--- src/rtl/fi_pkg.sv ---
// Shared types and constants for the fault-injection controller slice.
package fi_pkg;

    // Controller phases: waiting for a descriptor, counting the start delay,
    // driving the saboteurs, and the one-cycle completion report.
    typedef enum logic [1:0] {
        IDLE   = 2'd0,
        ARM    = 2'd1,
        INJECT = 2'd2,
        DONE   = 2'd3
    } fi_state_t;

    // Fault types understood by the super saboteurs (passed through unchanged).
    localparam logic [1:0] FI_SA0  = 2'b00;
    localparam logic [1:0] FI_SA1  = 2'b01;
    localparam logic [1:0] FI_FLIP = 2'b10;

    // Default width of the delay / duration counters.
    localparam int FI_CNT_W = 16;

endpackage

--- src/rtl/fi_down_counter.sv ---
// Loadable down-counter with a zero flag. It stops at zero instead of
// wrapping, so an expired window stays expired until the next load.
module fi_down_counter
    import fi_pkg::*;
#(
    parameter int CNT_W = FI_CNT_W
) (
    input  logic             clk,
    input  logic             rst_n,
    input  logic             load,
    input  logic [CNT_W-1:0] load_val,
    output logic             zero
);

    logic [CNT_W-1:0] count_reg;

    // Load has priority; otherwise count down and hold at zero.
    always_ff @(posedge clk) begin
        if (!rst_n) begin
            count_reg <= '0;
        end else if (load) begin
            count_reg <= load_val;
        end else if (count_reg != '0) begin
            count_reg <= count_reg - 1'b1;
        end
    end

    assign zero = (count_reg == '0);

endmodule

--- src/rtl/sabouter_fault_ctrl.sv ---
// Single-fault injection controller: takes one descriptor, waits the start
// delay, drives the selected super saboteur for the requested window, then
// reports completion with a one-cycle done (plus err for a bad index).
module sabouter_fault_ctrl
    import fi_pkg::*;
#(
    parameter int WIDTH = 4,
    parameter int N_SAB = 8,
    parameter int CNT_W = FI_CNT_W,
    parameter int IDX_W = (N_SAB > 1) ? $clog2(N_SAB) : 1
) (
    input  logic             i_clk,
    input  logic             i_rst_n,
    input  logic             i_cfg_valid,
    output logic             o_cfg_ready,
    input  logic [IDX_W-1:0] i_cfg_sab_idx,
    input  logic [WIDTH-1:0] i_cfg_bit_mask,
    input  logic [1:0]       i_cfg_ctrl,
    input  logic [CNT_W-1:0] i_cfg_delay,
    input  logic [CNT_W-1:0] i_cfg_duration,
    input  logic             i_abort,
    output logic [N_SAB-1:0] o_en_super_sabouter,
    output logic [WIDTH-1:0] o_en_basic_sabouter,
    output logic [1:0]       o_ctrl,
    output logic             o_busy,
    output logic             o_done,
    output logic             o_err
);

    // Extra bit so an index equal to N_SAB is representable in the compare.
    localparam int              N_SAB_I = N_SAB;
    localparam logic [IDX_W:0]  N_SAB_W = N_SAB_I[IDX_W:0];

    // The counter holds "cycles remaining minus one", so a window of length
    // v is loaded as v-1; zero maps to zero (duration 0 never uses the count).
    function automatic logic [CNT_W-1:0] sat_dec(input logic [CNT_W-1:0] v);
        return (v == '0) ? '0 : v - 1'b1;
    endfunction

    fi_state_t state_reg, state_next;

    logic [IDX_W-1:0] idx_reg,  idx_next;
    logic [WIDTH-1:0] mask_reg, mask_next;
    logic [1:0]       ctrl_reg, ctrl_next;
    logic [CNT_W-1:0] dur_reg,  dur_next;
    logic             err_reg,  err_next;

    logic [N_SAB-1:0] en_super_reg, en_super_next;
    logic [WIDTH-1:0] en_basic_reg, en_basic_next;
    logic [1:0]       ctrl_out_reg, ctrl_out_next;
    logic             done_reg,     done_next;
    logic             err_out_reg,  err_out_next;

    logic [N_SAB-1:0] onehot_next;
    logic             accept;
    logic             idx_bad;
    logic             cnt_load;
    logic [CNT_W-1:0] cnt_load_val;
    logic             cnt_zero;

    assign accept  = i_cfg_valid && (state_reg == IDLE);
    assign idx_bad = ({1'b0, i_cfg_sab_idx} >= N_SAB_W);

    // Delay and duration share one counter; it is reloaded on entry to ARM
    // (with the delay) and on entry to INJECT (with the duration).
    fi_down_counter #(
        .CNT_W (CNT_W)
    ) u_cnt (
        .clk      (i_clk),
        .rst_n    (i_rst_n),
        .load     (cnt_load),
        .load_val (cnt_load_val),
        .zero     (cnt_zero)
    );

    // Counter reload: at accept pick delay (ARM) or duration (straight to
    // INJECT); at the ARM->INJECT hand-over load the latched duration.
    always_comb begin
        cnt_load     = accept || ((state_reg == ARM) && (state_next == INJECT));
        cnt_load_val = sat_dec(dur_reg);
        if (state_reg == IDLE) begin
            cnt_load_val = (i_cfg_delay != '0) ? sat_dec(i_cfg_delay)
                                               : sat_dec(i_cfg_duration);
        end
    end

    // State register.
    always_ff @(posedge i_clk) begin
        if (!i_rst_n) begin
            state_reg <= IDLE;
        end else begin
            state_reg <= state_next;
        end
    end

    // Next-state logic; abort wins over the natural end of the window.
    always_comb begin
        state_next = state_reg;
        case (state_reg)
            IDLE: begin
                if (i_cfg_valid) begin
                    if (idx_bad) begin
                        state_next = DONE;
                    end else if (i_cfg_delay == '0) begin
                        state_next = INJECT;
                    end else begin
                        state_next = ARM;
                    end
                end
            end
            ARM: begin
                if (i_abort) begin
                    state_next = DONE;
                end else if (cnt_zero) begin
                    state_next = INJECT;
                end
            end
            INJECT: begin
                if (i_abort) begin
                    state_next = DONE;
                end else if ((dur_reg != '0) && cnt_zero) begin
                    state_next = DONE;
                end
            end
            DONE: begin
                state_next = IDLE;
            end
            default: begin
                state_next = IDLE;
            end
        endcase
    end

    // Descriptor fields are captured only at accept and held afterwards.
    always_comb begin
        idx_next  = idx_reg;
        mask_next = mask_reg;
        ctrl_next = ctrl_reg;
        dur_next  = dur_reg;
        err_next  = err_reg;
        if (accept) begin
            idx_next  = i_cfg_sab_idx;
            mask_next = i_cfg_bit_mask;
            ctrl_next = i_cfg_ctrl;
            dur_next  = i_cfg_duration;
            err_next  = idx_bad;
        end
    end

    // Descriptor holding registers.
    always_ff @(posedge i_clk) begin
        if (!i_rst_n) begin
            idx_reg  <= '0;
            mask_reg <= '0;
            ctrl_reg <= '0;
            dur_reg  <= '0;
            err_reg  <= 1'b0;
        end else begin
            idx_reg  <= idx_next;
            mask_reg <= mask_next;
            ctrl_reg <= ctrl_next;
            dur_reg  <= dur_next;
            err_reg  <= err_next;
        end
    end

    // One-hot decode of the (next) saboteur index.
    generate
        for (genvar gi = 0; gi < N_SAB; gi++) begin : g_onehot
            assign onehot_next[gi] = (idx_next == IDX_W'(gi));
        end
    endgenerate

    // Output decode from the upcoming state, so the registered outputs line
    // up with the state they describe.
    always_comb begin
        en_super_next = '0;
        en_basic_next = '0;
        ctrl_out_next = '0;
        done_next     = 1'b0;
        err_out_next  = 1'b0;
        if (state_next == INJECT) begin
            en_super_next = onehot_next;
            en_basic_next = mask_next;
            ctrl_out_next = ctrl_next;
        end
        if (state_next == DONE) begin
            done_next    = 1'b1;
            err_out_next = err_next;
        end
    end

    // Output registers; reset drops every enable immediately and issues no done.
    always_ff @(posedge i_clk) begin
        if (!i_rst_n) begin
            en_super_reg <= '0;
            en_basic_reg <= '0;
            ctrl_out_reg <= '0;
            done_reg     <= 1'b0;
            err_out_reg  <= 1'b0;
        end else begin
            en_super_reg <= en_super_next;
            en_basic_reg <= en_basic_next;
            ctrl_out_reg <= ctrl_out_next;
            done_reg     <= done_next;
            err_out_reg  <= err_out_next;
        end
    end

    assign o_cfg_ready         = (state_reg == IDLE);
    assign o_busy              = (state_reg == ARM) || (state_reg == INJECT);
    assign o_en_super_sabouter = en_super_reg;
    assign o_en_basic_sabouter = en_basic_reg;
    assign o_ctrl              = ctrl_out_reg;
    assign o_done              = done_reg;
    assign o_err               = err_out_reg;

endmodule
--- config.mk ---
export PLATFORM = asap7
export DESIGN_NAME = sabouter_fault_ctrl
export DESIGN_NICKNAME = d
export VERILOG_FILES = /design/src/rtl/fi_pkg.sv /design/src/rtl/fi_down_counter.sv /design/src/rtl/sabouter_fault_ctrl.sv
export SDC_FILE = /design/constraint.sdc
export NUM_CORES = 1
export LEC_CHECK = 0
export ABC_AREA = 0
export BUFFER_PORTS_ARGS = -buffer_cell BUFx2_ASAP7_75t_R
export CELL_PAD_IN_SITES_DETAIL_PLACEMENT = 1
export CELL_PAD_IN_SITES_GLOBAL_PLACEMENT = 2
export CORE_AREA = 1 1 11 15.2
export CORNER = BC
export DETAILED_ROUTE_END_ITERATION = 10
export DIE_AREA = 0 0 12 16.2
export GPL_ROUTABILITY_DRIVEN = 0
export GPL_TIMING_DRIVEN = 0
export HOLD_SLACK_MARGIN = 3.0
export PLACE_DENSITY = 0.85
export SETUP_SLACK_MARGIN = 10.0
export SLEW_MARGIN = 20
export SYNTH_ARGS = -nofsm -noshare
export SYNTH_HDL_FRONTEND = slang
export SYNTH_SLANG_ARGS = --single-unit
--- constraint.sdc ---
# times in ps, capacitances in fF
create_clock -name i_clk -period 611 [get_ports i_clk]
set_input_delay 122.2 -clock i_clk [delete_from_list [all_inputs] [get_ports i_clk]]
set_output_delay 122.2 -clock i_clk [all_outputs]
set_load 5 [all_outputs]
---- Word-level counts from Yosys, hierarchy flattened ----
Index checks and enable logic that the tools add are counted.
cells by class
  reduce and logical (&&, ||, !) cells .... 17
  add/subtract/negate cells ............... 4
  eq/ne operators ......................... 12
  muxes and demuxes ....................... 19
operators with widths
  operator                                                               number
  16-bit 2-to-1 mux                                                      7
  16-bit zero test                                                       4
  16-bit by 1-bit subtractor with 16-bit output, second input constant   4
  16-bit nonzero test                                                    3
  2-bit 2-to-1 mux                                                       7
  3-bit equality test, second input constant                             4
  2-bit equality test, second input constant                             4
  2-bit one-hot mux with 4 select lines                                  1
  3-bit by 2-bit equality test with 1-bit output, second input constant  2
  4-bit 2-to-1 mux                                                       1
  2-bit AND reduction                                                    2
  3-bit by 1-bit equality test with 1-bit output, second input constant  1
  1-bit logical AND                                                      3
  3-bit zero test                                                        1
  3-bit 2-to-1 mux                                                       1
  2-bit by 1-bit equality test with 1-bit output, second input constant  1
  2-bit zero test                                                        1
  1-bit logical OR                                                       2
  1-bit 2-to-1 mux                                                       2
  2-bit nonzero test                                                     1
storage, ports and cells
  output and inout port bits .............. 18
  input port bits ......................... 45
  register bits ........................... 60
  logic and storage cells ................. 64

---- Logic depth before layout (Yosys ltp) ----
Gate-level depths: netlist of the first run.
  word-level depth ........................ 9
  depth in mapped cells ................... 8
  gate-level depth less buffers ........... 7

---- Modules after synthesis ----
A second synthesis of the first run with hierarchy kept.
second synthesis, totals
  cell total of the unflattened synthesis .. 433
  area, all modules ....................... 56.556 um^2
by module, submodules not included
  module               cells each  area an instance (um^2)  sequential area each (um^2)  instances
  sabouter_fault_ctrl  329         42.063                   12.830                       1
  fi_down_counter      104         14.493                   4.666                        1

---- Worst setup path after synthesis of the first run ----
No wires, ideal clock.
  path kind ............................... input to register
  from .................................... input port i_cfg_duration[5]
  to ...................................... register u_cnt.count_reg[3]
  required time ........................... 602.1 ps
  stages .................................. 8
  arrival time ............................ 297.0 ps
  setup time .............................. 8.9 ps
  path buffers ............................ 2
  setup slack ............................. 305.1 ps
  cell sequence ........................... BUFx3 OR5x1 OR2x6 OR3x2 BUFx3 AND3x1 OA21x2 OA221x2
on the way
  word-level cells in the longest chain between the ends .. 5
RTL lines
  element               RTL line                   source
  start, declared       sabouter_fault_ctrl.sv:20  input logic [CNT_W-1:0] i_cfg_duration,
  16-bit zero test      sabouter_fault_ctrl.sv:37  return (v == '0) ? '0 : v - 1'b1;
  16-bit 2-to-1 mux     sabouter_fault_ctrl.sv:37
  16-bit 2-to-1 mux     sabouter_fault_ctrl.sv:82  cnt_load_val = (i_cfg_delay != '0) ? sat_dec(i_cfg_delay)
  16-bit 2-to-1 mux     sabouter_fault_ctrl.sv:81  if (state_reg == IDLE) begin
  16-bit 2-to-1 mux     fi_down_counter.sv:21      end else if (load) begin
  end signal, assigned  fi_down_counter.sv:22      count_reg <= load_val;
  end signal, assigned  fi_down_counter.sv:24      count_reg <= count_reg - 1'b1;
  end, declared         fi_down_counter.sv:15      logic [CNT_W-1:0] count_reg;
Every way passes these cells.
A chain may end at the register's enable or synchronous reset.

---- Final worst setup path of the first run ----
  from .................................... register state_reg[0]
  to ...................................... output port o_cfg_ready
on the way
  word-level cells in the longest chain between the ends .. 1
RTL lines
  element                 RTL line                    source
  start, declared         sabouter_fault_ctrl.sv:40   fi_state_t state_reg, state_next;
  start signal, assigned  sabouter_fault_ctrl.sv:92   state_reg <= state_next;
  2-bit zero test         sabouter_fault_ctrl.sv:210  assign o_cfg_ready = (state_reg == IDLE);
  end, declared           sabouter_fault_ctrl.sv:15   output logic o_cfg_ready,
Every way passes these cells.

==> Flow_metrics.wiki, run 1 <==
{| class="wikitable"
! Metric !! Value
|-
| Status || completed
|-
| XOR/XNOR Fraction of Synth Area || 10.0%
|-
| Setup Fix Bufs, Post-CTS || 0
|-
| Slew @ Worst Pin || 76.3 ps
|-
| Crit path from || state_reg[0]$_SDFF_PN0_
|-
| Power density cells || 8100 nW/um2
|-
| Net switching share of the total power || between 30% and 40%
|-
| Top FF cell, synth || DFFHQNx1_ASAP7_75t_R
|-
| Final period demand of the worst path || 330 ps
|-
| Fmax || 3030 MHz
|-
| Core Area || approximately 140 um2
|-
| Finish-stage setup viols || 0
|-
| Total wire length after detailed routing || 1300 um
|-
| Total overflow reported by the global router || 0
|-
| Initial drt markers || 76
|-
| Number of iterations in the first detailed-routing pass || 2
|-
| Clock buffer depth || 2
|-
| Max-slew violation count || 0
|-
| Clock skew || between 3 and 4 ps
|-
| Main combinational cell family by area after synthesis || simple AND/OR/NAND/NOR gates
|-
| Comb pwr share || a little over a third
|-
| Number of fill cells || between 900 and 1000
|-
| CTS tree || built
|-
| Number of hold violations in the final report || 0
|-
| Layout Nets || 559
|-
| Hold Crit Depth || 2
|-
| Buffers on Ports || 60
|-
| Register area share after synthesis || between 30% and 40%
|-
| Area share of fa/ha/maj cells after synthesis || 0%
|-
| Signed area change from the synthesized netlist to the final layout || 17.1%
|-
| Share of synthesized registers carrying an async set or reset || 0%
|-
| Power after layout || 0.000533 W
|-
| Complex-gate fraction of the synthesized area || between 20% and 30%
|-
| DRC violation count after routing || 0
|-
| Path type of the worst setup path || flop to primary output
|-
| Highest fanout seen on the critical path || 10
|-
| Average size of a mapped cell || 0.127 um2
|-
| Capture point of the critical path || o_cfg_ready
|-
| Data arrival time of the critical path || 207 ps
|-
| Clock latency reported for the late side of the worst-skew pair || between 40 and 50 ps
|-
| CTS Hold Bufs || 0
|-
| Floorplan die area || 194 um2
|-
| Static leakage || 42.4 nW
|-
| Final instance area || about 66 um2
|-
| Tot GR Track Use || 8.18%
|-
| Synthesized netlist net count || 488
|-
| Cell types with the highest counts after synthesis || DFFHQNx1_ASAP7_75t_R, AND3x1_ASAP7_75t_R, OA211x2_ASAP7_75t_R, NAND2x1_ASAP7_75t_R, XNOR2x2_ASAP7_75t_R
|-
| R2R Path End || o_en_super_sabouter[2]$_SDFF_PN0_
|-
| Instance count after placement with tap cells included || 607
|-
| Detailed-route vias per instance || between 6 and 7
|-
| Hold/Removal Path Class || flop to flop
|-
| Number of diodes added for antenna fixing || 0
|-
| Relative contribution of the clock network to total power || 27.5%
|-
| Effective utilization at floorplan || 40.2%
|-
| Post-CTS Resized || 0
|-
| Reg power frac || around 36%
|-
| Simple-gate share of the synthesized area || slightly below 30%
|-
| Dominant cell by count in the synthesized netlist || DFFHQNx1_ASAP7_75t_R
|-
| Synth warn || 1
|-
| Die height || 16.2 um
|-
| Final-layout setup total negative slack || 0 ps
|-
| Layout Utilization || roughly 47%
|-
| Cell area after synthesis || 56.1 um2
|-
| Crit path required time || 489 ps
|-
| DRT M2 WL || 459 um
|-
| Post-Place Cell Area || around 64 um2
|-
| Number of buffers created by CTS || 9
|-
| Floorplan die width || 12 um
|-
| Post-synthesis sequential element count || 60
|-
| Pin count of the biggest net entering global routing || 11
|-
| CTS clock-pin slew for the worst setup and hold paths || approximately 16 ps
|-
| Unrepaired setup endpoints after global routing || no
|-
| Detailed-placement wirelength estimate || 1070 um
|-
| Post-synthesis instance total || 443
|-
| Htree depth || 3
|-
| First-pass GRT wire length || roughly 2000 um
|-
| Relative max-transition margin || 76.1%
|-
| Clock tree sinks || 60
|-
| Register Area || 17.5 um2
|-
| Count of cell types in the netlist || 34
|-
| Post-DRT Antenna Nets || 0
|-
| Logic depth of the worst register-to-register path || 7
|-
| Top cell type by total area after synthesis || DFFHQNx1_ASAP7_75t_R
|-
| Critical Path Source Type || flop
|-
| Total I/O pin count || 63
|-
| Wirelength per Cell || 2.09 um
|-
| Number of vias after detailed routing || 4173
|-
| Largest vdd supply drop || 2330 uV
|-
| Cells taking the most area after synthesis || DFFHQNx1_ASAP7_75t_R, XNOR2x2_ASAP7_75t_R, OA211x2_ASAP7_75t_R
|-
| Final std cells w/o fill || 623
|-
| Routed M3 length || around 730 um
|-
| Final clock period utilization by the worst path || 53.9%
|-
| Critical register-to-register path startpoint || dur_reg[1]$_SDFFE_PN0P_
|-
| Worst setup slack for register-to-register paths || 362 ps
|-
| Share of layout cells above drive strength 1 || 47.4%
|-
| Total length of routed M4 wires || 58 um
|-
| Net load switching power || 0.000163 W
|-
| Worst setup EP type || primary output
|-
| Via count of the first global-routing pass || 4231
|-
| MaxCap Viol Count || 0
|-
| Area taken by multi-input logic gates || 34.7 um2
|-
| Clock root buffer || BUFx4_ASAP7_75t_R
|-
| Fraction of synthesized cell area taken by the top area cell type || between 30% and 40%
|-
| # rows || 52
|-
| Int Pwr || 0.000370 W
|}
[worst min path at each step]
stage                             startpoint                  to  slack, ps
after floorplan           err_reg$_SDFF_PN0_  err_reg$_SDFF_PN0_         39
after global placement    err_reg$_SDFF_PN0_  err_reg$_SDFF_PN0_         40
after detailed placement  err_reg$_SDFF_PN0_  err_reg$_SDFF_PN0_         41
after CTS                 err_reg$_SDFF_PN0_  err_reg$_SDFF_PN0_         41
after global routing      err_reg$_SDFF_PN0_  err_reg$_SDFF_PN0_         43
final                     err_reg$_SDFF_PN0_  err_reg$_SDFF_PN0_         41
[power by group through the flow]
stage / Combinational [W] / Sequential (W) / Clock, W
3_5_place_dp: 0.000192 / 0.000199 / 0
3_3_place_gp: 0.000190 / 0.000198 / 0
2_1_floorplan: 0.000164 / 0.000197 / 0
5_1_grt: 0.000200 / 0.000195 / 0.000152
6_report: 0.000192 / 0.000194 / 0.000147
4_1_cts: 0.000193 / 0.000194 / 0.000147
[routing by layer]
metal  part of all wire [%]  up-vias  track usage, %
M4                      4.4       45            1.79
M1                        -     1716               -
M2                       35     2249            14.7
M6                        0        0               0
M3                       56      163            19.7
M5                      4.3        0            3.07
M7                        0        -               0
[final cells by class]
cell class | count | share of cell area, %
Inverter | 28 | 1.88
Timing Repair Buffer | 60 | 6.65
Multi-Input combinational cell | 322 | 52.8
Clock buffer | 15 | 3.24
Clock inverter | 1 | 0.111
Tap cell | 104 | 4.61
Buffer | 33 | 4.12
Sequential cell | 60 | 26.6
[through the flow]
step	hold WS, ps	worst slack, ps
4_1_cts	41.4	283
5_1_grt	43.1	275
3_5_place_dp	40.5	265
2_1_floorplan	39.3	305
3_3_place_gp	40.3	266
6_report	41.3	281
[cell families after synthesis]
logic type | count (synthesis)
compound gates | 111
xor+xnor | 35
buf+inv | 61
flops | 60
simple gates | 176
[cells in the final DEF, fill, tap and decap left out, drive strengths merged, types with 21 or more instances in the layout]
cell type    n
INV         29
AND4        22
OA211       34
AND3        35
XNOR2       33
AO21        25
BUF        108
OA21        21
AND2        22
DFFHQN      60
NAND2       33
[worst max-delay path, cell delays in order (launching register included)]
cell and delay [ps]:
DFFHQNx1_ASAP7_75t_R 48, AND2x2_ASAP7_75t_R 27, BUFx2_ASAP7_75t_R 27, BUFx2_ASAP7_75t_R 29, BUFx2_ASAP7_75t_R 25
(Power assumes the default switching activity.)
==> inputs of run 2 (changes only) <==
- ABC_AREA: 0 -> 1
- CORE_AREA: 1 1 11 15.2 -> 1 1 12.7 17.5
- DIE_AREA: 0 0 12 16.2 -> 0 0 13.7 18.5
- PLACE_DENSITY: 0.85 -> 0.74
- clock period: 611 -> 270 ps (I/O delays scaled with it)
==> Flow_metrics.wiki, run 2 <==
{| class="wikitable"
! Metric !! Value
|-
| DRC violation count after routing || 0
|-
| Instance count after placement with tap cells included || approximately 720
|-
| Floorplan die area || roughly 250 um2
|-
| Static leakage || 43.4 nW
|-
| # rows || 60
|-
| Count of cell types in the netlist || 27
|-
| Tot GR Track Use || 6.44%
|-
| Crit path required time || between 300 and 400 ps
|-
| Share of layout cells above drive strength 1 || 35.1%
|-
| Average size of a mapped cell || 0.115 um2
|-
| Initial drt markers || 30
|-
| First-pass GRT wire length || ~2100 um
|-
| Effective utilization at floorplan || 32.5%
|-
| Die height || 18.5 um
|-
| Core Area || about 190 um2
|-
| Layout Utilization || about two fifths
|-
| Max-slew violation count || 0
|-
| Global Route M3 Usage || 15.1%
|-
| Number of fill cells || 1218
|-
| Final instance area || 72.6 um2
|-
| Final period demand of the worst path || 247 ps
|-
| Cell types with the highest counts after synthesis || INVx1_ASAP7_75t_R, NOR2x1_ASAP7_75t_R, DFFHQNx1_ASAP7_75t_R, NAND2x1_ASAP7_75t_R, OA21x2_ASAP7_75t_R
|-
| Worst hold start || i_cfg_ctrl[1]
|-
| Synth warn || 1
|-
| Floorplan die width || 13.7 um
|-
| Crit path from || u_cnt.count_reg[0]$_SDFFE_PN0P_
|-
| Number of diodes added for antenna fixing || 0
|-
| M4 track demand over resource in global routing || around 1.5%
|-
| Critical Path Source Type || flop
|-
| Total I/O pin count || 63
|-
| Top FF cell, synth || DFFHQNx1_ASAP7_75t_R
|-
| GR M2 Demand/Resource || 12.0%
|-
| Power after layout || between 0.001 and 0.0015 W
|-
| Cells taking the most area after synthesis || DFFHQNx1_ASAP7_75t_R, NOR2x1_ASAP7_75t_R, NAND2x1_ASAP7_75t_R
|-
| Clock tree sinks || 60
|-
| Dominant cell by count in the synthesized netlist || INVx1_ASAP7_75t_R
|-
| Number of iterations in the first detailed-routing pass || 3
|-
| Total overflow reported by the global router || 0
|-
| Data arrival time of the critical path || between 200 and 300 ps
|-
| Layout Nets || around 660
|-
| Highest fanout seen on the critical path || 10
|-
| Path type of the worst setup path || flop to flop
|-
| Largest vdd supply drop || 5020 uV
|-
| Buffers on Ports || 62
|-
| Critical register-to-register path startpoint || u_cnt.count_reg[0]$_SDFFE_PN0P_
|-
| DRT M2 WL || 470 um
|-
| Post-synthesis instance total || 534
|-
| Number of vias after detailed routing || 4331
|-
| Total length of routed M4 wires || 42 um
|-
| Synthesized netlist net count || 579
|-
| Signed area change from the synthesized netlist to the final layout || 18.2%
|-
| Global-route layer with the greatest usage || M3
|-
| Register area share after synthesis || 28.5%
|-
| Top cell type by total area after synthesis || DFFHQNx1_ASAP7_75t_R
|-
| Relative max-transition margin || 77.6%
|-
| Family of cells with the greatest summed delay on the critical path || simple AND/OR/NAND/NOR gates
|-
| Hold/Removal Path Class || input port to flop
|-
| Htree depth || 3
|-
| Library cell appearing most often on the critical path || NOR2x2_ASAP7_75t_R
|-
| Highest cell delay on the worst timing path || roughly 45 ps
|-
| Number of buffers created by CTS || 9
|-
| Pin count of the biggest net entering global routing || 13
|-
| Cell with the biggest individual delay on the critical path || DFFHQNx1_ASAP7_75t_R
|-
| MaxCap Viol Count || 0
|-
| Finish-stage setup viols || 0
|-
| Unrepaired setup endpoints after global routing || no
|-
| Crit path buf inv count || 1
|-
| Post-Place Cell Area || around 70 um2
|-
| Detailed-route vias per instance || 5.86
|-
| Detailed-placement wirelength estimate || 1120 um
|-
| Final clock period utilization by the worst path || 91.4%
|-
| Clock buffer depth || 2
|-
| Routed M3 length || 718 um
|-
| CTS tree || built
|-
| Worst setup EP type || flop
|-
| Share of synthesized registers carrying an async set or reset || 0%
|-
| Worst setup slack for register-to-register paths || roughly 23 ps
|-
| Logic depth of the worst register-to-register path || 10
|-
| Post-DRT Antenna Nets || 0
|-
| Clock latency reported for the late side of the worst-skew pair || ~47 ps
|-
| Final std cells w/o fill || around 740
|-
| Minimum hold slack || between 20 and 25 ps
|-
| Hold Crit Depth || 2
|-
| Total wire length after detailed routing || 1280 um
|-
| CTS clock-pin slew for the worst setup and hold paths || 18 ps
|-
| Cell area after synthesis || 61.5 um2
|-
| Via count of the first global-routing pass || 4517
|-
| Status || completed
|-
| Clock skew || 2.89 ps
|-
| Post-synthesis sequential element count || 60
|-
| Fmax || 4050 MHz
|-
| Leading cell types in the layout, fill and taps excluded || INVx1_ASAP7_75t_R, BUFx2_ASAP7_75t_R, NOR2x1_ASAP7_75t_R, DFFHQNx1_ASAP7_75t_R, NAND2x1_ASAP7_75t_R
|-
| Clock root buffer || BUFx4_ASAP7_75t_R
|-
| Wirelength per Cell || 1.73 um
|-
| Number of hold violations in the final report || 0
|-
| Fraction of synthesized cell area taken by the top area cell type || around 28%
|-
| Cell-by-cell listing of the critical path || NAND2x2 -> NOR2x2 -> NAND2x2 -> NOR2x2 -> AOI21x1 -> NOR2x2 -> NAND3x1 -> OAI21x1 -> BUFx6f -> AOI211x1
|-
| R2R Path End || u_cnt.count_reg[10]$_SDFFE_PN0P_
|-
| Slew @ Worst Pin || slightly above 70 ps
|-
| Power density cells || roughly 18000 nW/um2
|-
| Capture endpoint of the worst hold path || ctrl_reg[1]$_SDFF_PN0_
|}
## run 2: through the flow
stage               TNS (ps)  worst slack [ps]
floorplan                  0              22.7
global placement        -322             -25.0
detailed placement      -364             -28.1
CTS                        0              11.3
global route               0              10.2
finish                     0              23.3
## run 2: repair_timing
action / 4_1_cts / 5_1_grt
setup buffers: 3 / 4
setup endpoints to repair: 11 / 15
gates resized for setup: 1 / 1
hold buffers: 0 / 0
pin swaps: 1 / 2
## run 2: worst max-delay path by stage
| stage | end | depth (start not counted) |
|---|---|---|
| global placement | u_cnt.count_reg[12]$_SDFFE_PN0P_ | 14 |
| global route | u_cnt.count_reg[12]$_SDFFE_PN0P_ | 11 |
| CTS | u_cnt.count_reg[12]$_SDFFE_PN0P_ | 12 |
| detailed placement | u_cnt.count_reg[12]$_SDFFE_PN0P_ | 14 |
| floorplan | u_cnt.count_reg[12]$_SDFFE_PN0P_ | 12 |
| finish | u_cnt.count_reg[10]$_SDFFE_PN0P_ | 10 |
## run 2: routing by layer
metal / up-vias / part of all wire (%)
M1: 1874 / -
M2: 2303 / 37
M3: 105 / 56
M4: 49 / 3.3
M5: 0 / 4.0
M6: 0 / 0
M7: - / 0
## run 2: layout make-up
type	count	area (um2)	share of cell area, %
multi-input cells	373	38.9	53.6
clock buffers	12	2.03	2.79
repair buffers	69	5.13	7.07
well taps	120	3.50	4.82
flip-flops and latches	60	17.5	24.1
plain buffers	19	1.53	2.11
inverters	82	3.63	5.00
clock inverters	4	0.394	0.542
## run 2: kinds of logic after synthesis
kind of cell,share of synthesized area [%]
AND/OR/NAND/NOR,31.3
AO/OA/AOI/OAI,27.4
buffers and inverters,8.40
flip-flops,28.5
XOR/XNOR,4.44
## run 2: report_power, final
part	internal, W	total [W]	switching [W]
clock	0.000214	0.000360	0.000146
combinational	0.000217	0.000492	0.000275
sequential	0.000396	0.000431	0.0000348
total	0.000827	0.00128	0.000457
==> inputs of run 3 (changes only) <==
- CORE_AREA: 1 1 12.7 17.5 -> 1 1 12.9 17.7
- DIE_AREA: 0 0 13.7 18.5 -> 0 0 13.9 18.7
- PLACE_DENSITY: 0.74 -> 0.76
- SYNTH_HIERARCHICAL: default -> 1
- SYNTH_MINIMUM_KEEP_SIZE: default -> 0
==> Flow_metrics.wiki, run 3 <==
{| class="wikitable"
! Metric !! Value
|-
| Total overflow reported by the global router || 0
|-
| Total I/O pin count || 63
|-
| Signed area change from the synthesized netlist to the final layout || 20.3%
|-
| Total wire length after detailed routing || 1440 um
|-
| Share of synthesized registers carrying an async set or reset || 0%
|-
| Die height || 18.7 um
|-
| Hold/Removal Path Class || input port to flop
|-
| Dominant cell by count in the synthesized netlist || NAND2x1_ASAP7_75t_R
|-
| Clock latency reported for the late side of the worst-skew pair || 46 ps
|-
| Static leakage || about 49 nW
|-
| Capture endpoint of the worst hold path || dur_reg[15]$_SDFFE_PN0P_
|-
| Number of buffers created by CTS || 9
|-
| Tot GR Track Use || 7.02%
|-
| Number of iterations in the first detailed-routing pass || 2
|-
| Htree depth || 3
|-
| Minimum hold slack || 27.3 ps
|-
| Detailed-route vias per instance || about 5.9
|-
| Count of cell types in the netlist || 30
|-
| Floorplan die area || between 200 and 300 um2
|-
| Routed M3 length || between 800 and 900 um
|-
| Crit path required time || 307 ps
|-
| Detailed-placement wirelength estimate || 1200 um
|-
| Number of hold violations in the final report || 0
|-
| # rows || 61
|-
| Synth warn || 33
|-
| Unrepaired setup endpoints after global routing || yes
|-
| Relative max-transition margin || 72.3%
|-
| Leading cell types in the layout, fill and taps excluded || BUFx2_ASAP7_75t_R, NAND2x1_ASAP7_75t_R, INVx1_ASAP7_75t_R
|-
| CTS tree || built
|-
| Share of layout cells above drive strength 1 || 38.7%
|-
| Post-DRT Antenna Nets || 0
|-
| Top cell type by total area after synthesis || DFFHQNx1_ASAP7_75t_R
|-
| Slack of the critical path || -20.6 ps
|-
| Highest cell delay on the worst timing path || between 40 and 50 ps
|-
| Fraction of synthesized cell area taken by the top area cell type || 26.8%
|-
| Buffers on Ports || 61
|-
| Top FF cell, synth || DFFHQNx1_ASAP7_75t_R
|-
| Total length of routed M4 wires || 54 um
|-
| Logic depth of the worst register-to-register path || 17
|-
| Wirelength per Cell || roughly 1.8 um
|-
| Worst setup slack for register-to-register paths || -21 ps
|-
| Number of diodes added for antenna fixing || 0
|-
| Via count of the first global-routing pass || 4988
|-
| Effective utilization at floorplan || 33.5%
|-
| Core Area || about 190 um2
|-
| Fmax || 3440 MHz
|-
| Number of vias after detailed routing || between 4000 and 5000
|-
| Slew @ Worst Pin || 88.7 ps
|-
| Path type of the worst setup path || flop to flop
|-
| Max-slew violation count || 0
|-
| Average size of a mapped cell || 0.117 um2
|-
| Hold Crit Depth || 3
|-
| Cell with the biggest individual delay on the critical path || DFFHQNx1_ASAP7_75t_R
|-
| First-pass GRT wire length || 2320 um
|-
| Uppermost metal layer occupied by signal nets || M5
|-
| Cells taking the most area after synthesis || DFFHQNx1_ASAP7_75t_R, NAND2x1_ASAP7_75t_R, OAI21x1_ASAP7_75t_R
|-
| CTS Hold Bufs || 0
|-
| Synthesized netlist net count || roughly 600
|-
| Floorplan die width || 13.9 um
|-
| Cell-by-cell listing of the critical path || NAND2x1 -> NOR2x1 -> NAND2x2 -> NOR2x1 -> AND5x2 -> INVx2 -> AO21x1 -> AND2x2 -> OAI21x1 -> NAND2x1 -> OAI21x1 -> BUFx6f -> BUFx6f -> NOR2x2 -> INVx4 -> OAI21x1 -> NOR2x1
|-
| Post-Place Cell Area || 73.4 um2
|-
| CTS clock-pin slew for the worst setup and hold paths || 17 ps
|-
| Post-placement worst setup slack || -57.5 ps
|-
| Data arrival time of the critical path || 327 ps
|-
| Cell area after synthesis || 65.3 um2
|-
| Clock skew || 3.18 ps
|-
| Final clock period utilization by the worst path || 108%
|-
| Initial drt markers || 35
|-
| R2R Path End || u_cnt/count_reg[10]$_SDFFE_PN0P_
|-
| Layout Nets || 703
|-
| Crit path from || u_cnt/count_reg[5]$_SDFFE_PN0P_
|-
| Clock root buffer || BUFx4_ASAP7_75t_R
|-
| DRC violation count after routing || 0
|-
| Largest vdd supply drop || 4220 uV
|-
| MaxCap Viol Count || 0
|-
| Power after layout || 0.00182 W
|-
| Highest fanout seen on the critical path || 6
|-
| Status || finished with violations
|-
| Number of fill cells || 1272
|-
| Critical register-to-register path startpoint || u_cnt/count_reg[5]$_SDFFE_PN0P_
|-
| Worst hold start || i_cfg_duration[15]
|-
| Clock buffer depth || 2
|-
| Pin count of the biggest net entering global routing || 13
|-
| DRT M2 WL || about 500 um
|-
| Post-synthesis instance total || 557
|-
| Post-synthesis sequential element count || 60
|-
| Violations in the final reports || setup timing
|-
| Clock tree sinks || 60
|-
| Power density cells || 23200 nW/um2
|-
| Critical Path Source Type || flop
|-
| Cell types with the highest counts after synthesis || NAND2x1_ASAP7_75t_R, INVx1_ASAP7_75t_R, DFFHQNx1_ASAP7_75t_R, NOR2x1_ASAP7_75t_R, OAI21x1_ASAP7_75t_R
|-
| Worst setup EP type || flop
|-
| Finish-stage setup viols || 16
|-
| Final period demand of the worst path || 291 ps
|-
| Final instance area || 78.6 um2
|-
| Register area share after synthesis || 26.8%
|}
run 3: worst max path at each step:
stage          depth (start not counted)                          endpoint  slack, ps
3_3_place_gp                          17  u_cnt/count_reg[14]$_SDFFE_PN0P_        -56
4_1_cts                               16   u_cnt/count_reg[8]$_SDFFE_PN0P_        -16
2_1_floorplan                         17  u_cnt/count_reg[14]$_SDFFE_PN0P_        -26
6_report                              17  u_cnt/count_reg[10]$_SDFFE_PN0P_        -21
3_5_place_dp                          17  u_cnt/count_reg[14]$_SDFFE_PN0P_        -58
5_1_grt                               17  u_cnt/count_reg[13]$_SDFFE_PN0P_        -29
run 3: layer usage:
metal | up-vias | GRT usage, %
M1 | 2011 | -
M2 | 2480 | 12.6
M3 | 119 | 17.4
M4 | 42 | 1.55
M5 | 0 | 2.09
M6 | 0 | 0
M7 | - | 0
run 3: report_power, final:
| group | internal [W] | total, W | switching [W] |
|---|---|---|---|
| clock network | 0.000175 | 0.000306 | 0.000131 |
| registers | 0.000440 | 0.000495 | 0.0000548 |
| logic | 0.000440 | 0.00102 | 0.000583 |
| total | 0.00105 | 0.00182 | 0.000769 |
run 3: final cells by class:
class	count	area [um2]	area share [%]
multi-input combinational	402	42.8	54.4
sequential	60	17.5	22.3
tap	122	3.56	4.53
timing repair buffer	89	7.01	8.92
buffer	25	2.41	3.06
timing repair inverter	1	0.0875	0.111
clock inverter	2	0.146	0.185
inverter	70	3.27	4.16
clock buffer	13	1.82	2.32
run 3: kinds of logic (layout without fill, tap and decap cells):
| family | count (synthesis) | count (layout) | synth area share [%] |
|---|---|---|---|
| compound gates | 158 | 158 | 26.8 |
| xor+xnor | 18 | 18 | 4.42 |
| buf+inv | 95 | 200 | 8.19 |
| flops | 60 | 60 | 26.8 |
| simple gates | 226 | 226 | 33.8 |
run 3: critical path, delay by kind of cell, from the launching register on:
kind            cells  cell delay, ps
simple gates        9             128
buf+inv             4              56
compound gates      4              44
flops               1              44
run 3: per-stage QoR:
| stage | setup TNS [ps] | instances | utilization, % |
|---|---|---|---|
| floorplan | -338 | 557 | - |
| global placement | -794 | 740 | 37.7 |
| detailed placement | -828 | 740 | 37.7 |
| CTS | -202 | 778 | 40.1 |
| global route | -396 | 784 | 40.4 |
| finish | -268 | 784 | 40.4 |
run 3: repair_timing:
| action | CTS | global route |
|---|---|---|
| pin swaps | 12 | 7 |
| gates cloned | 1 | 0 |
| resized for setup | 13 | 1 |
| endpoints found under the setup margin | 20 | 16 |
| setup buffers | 22 | 6 |
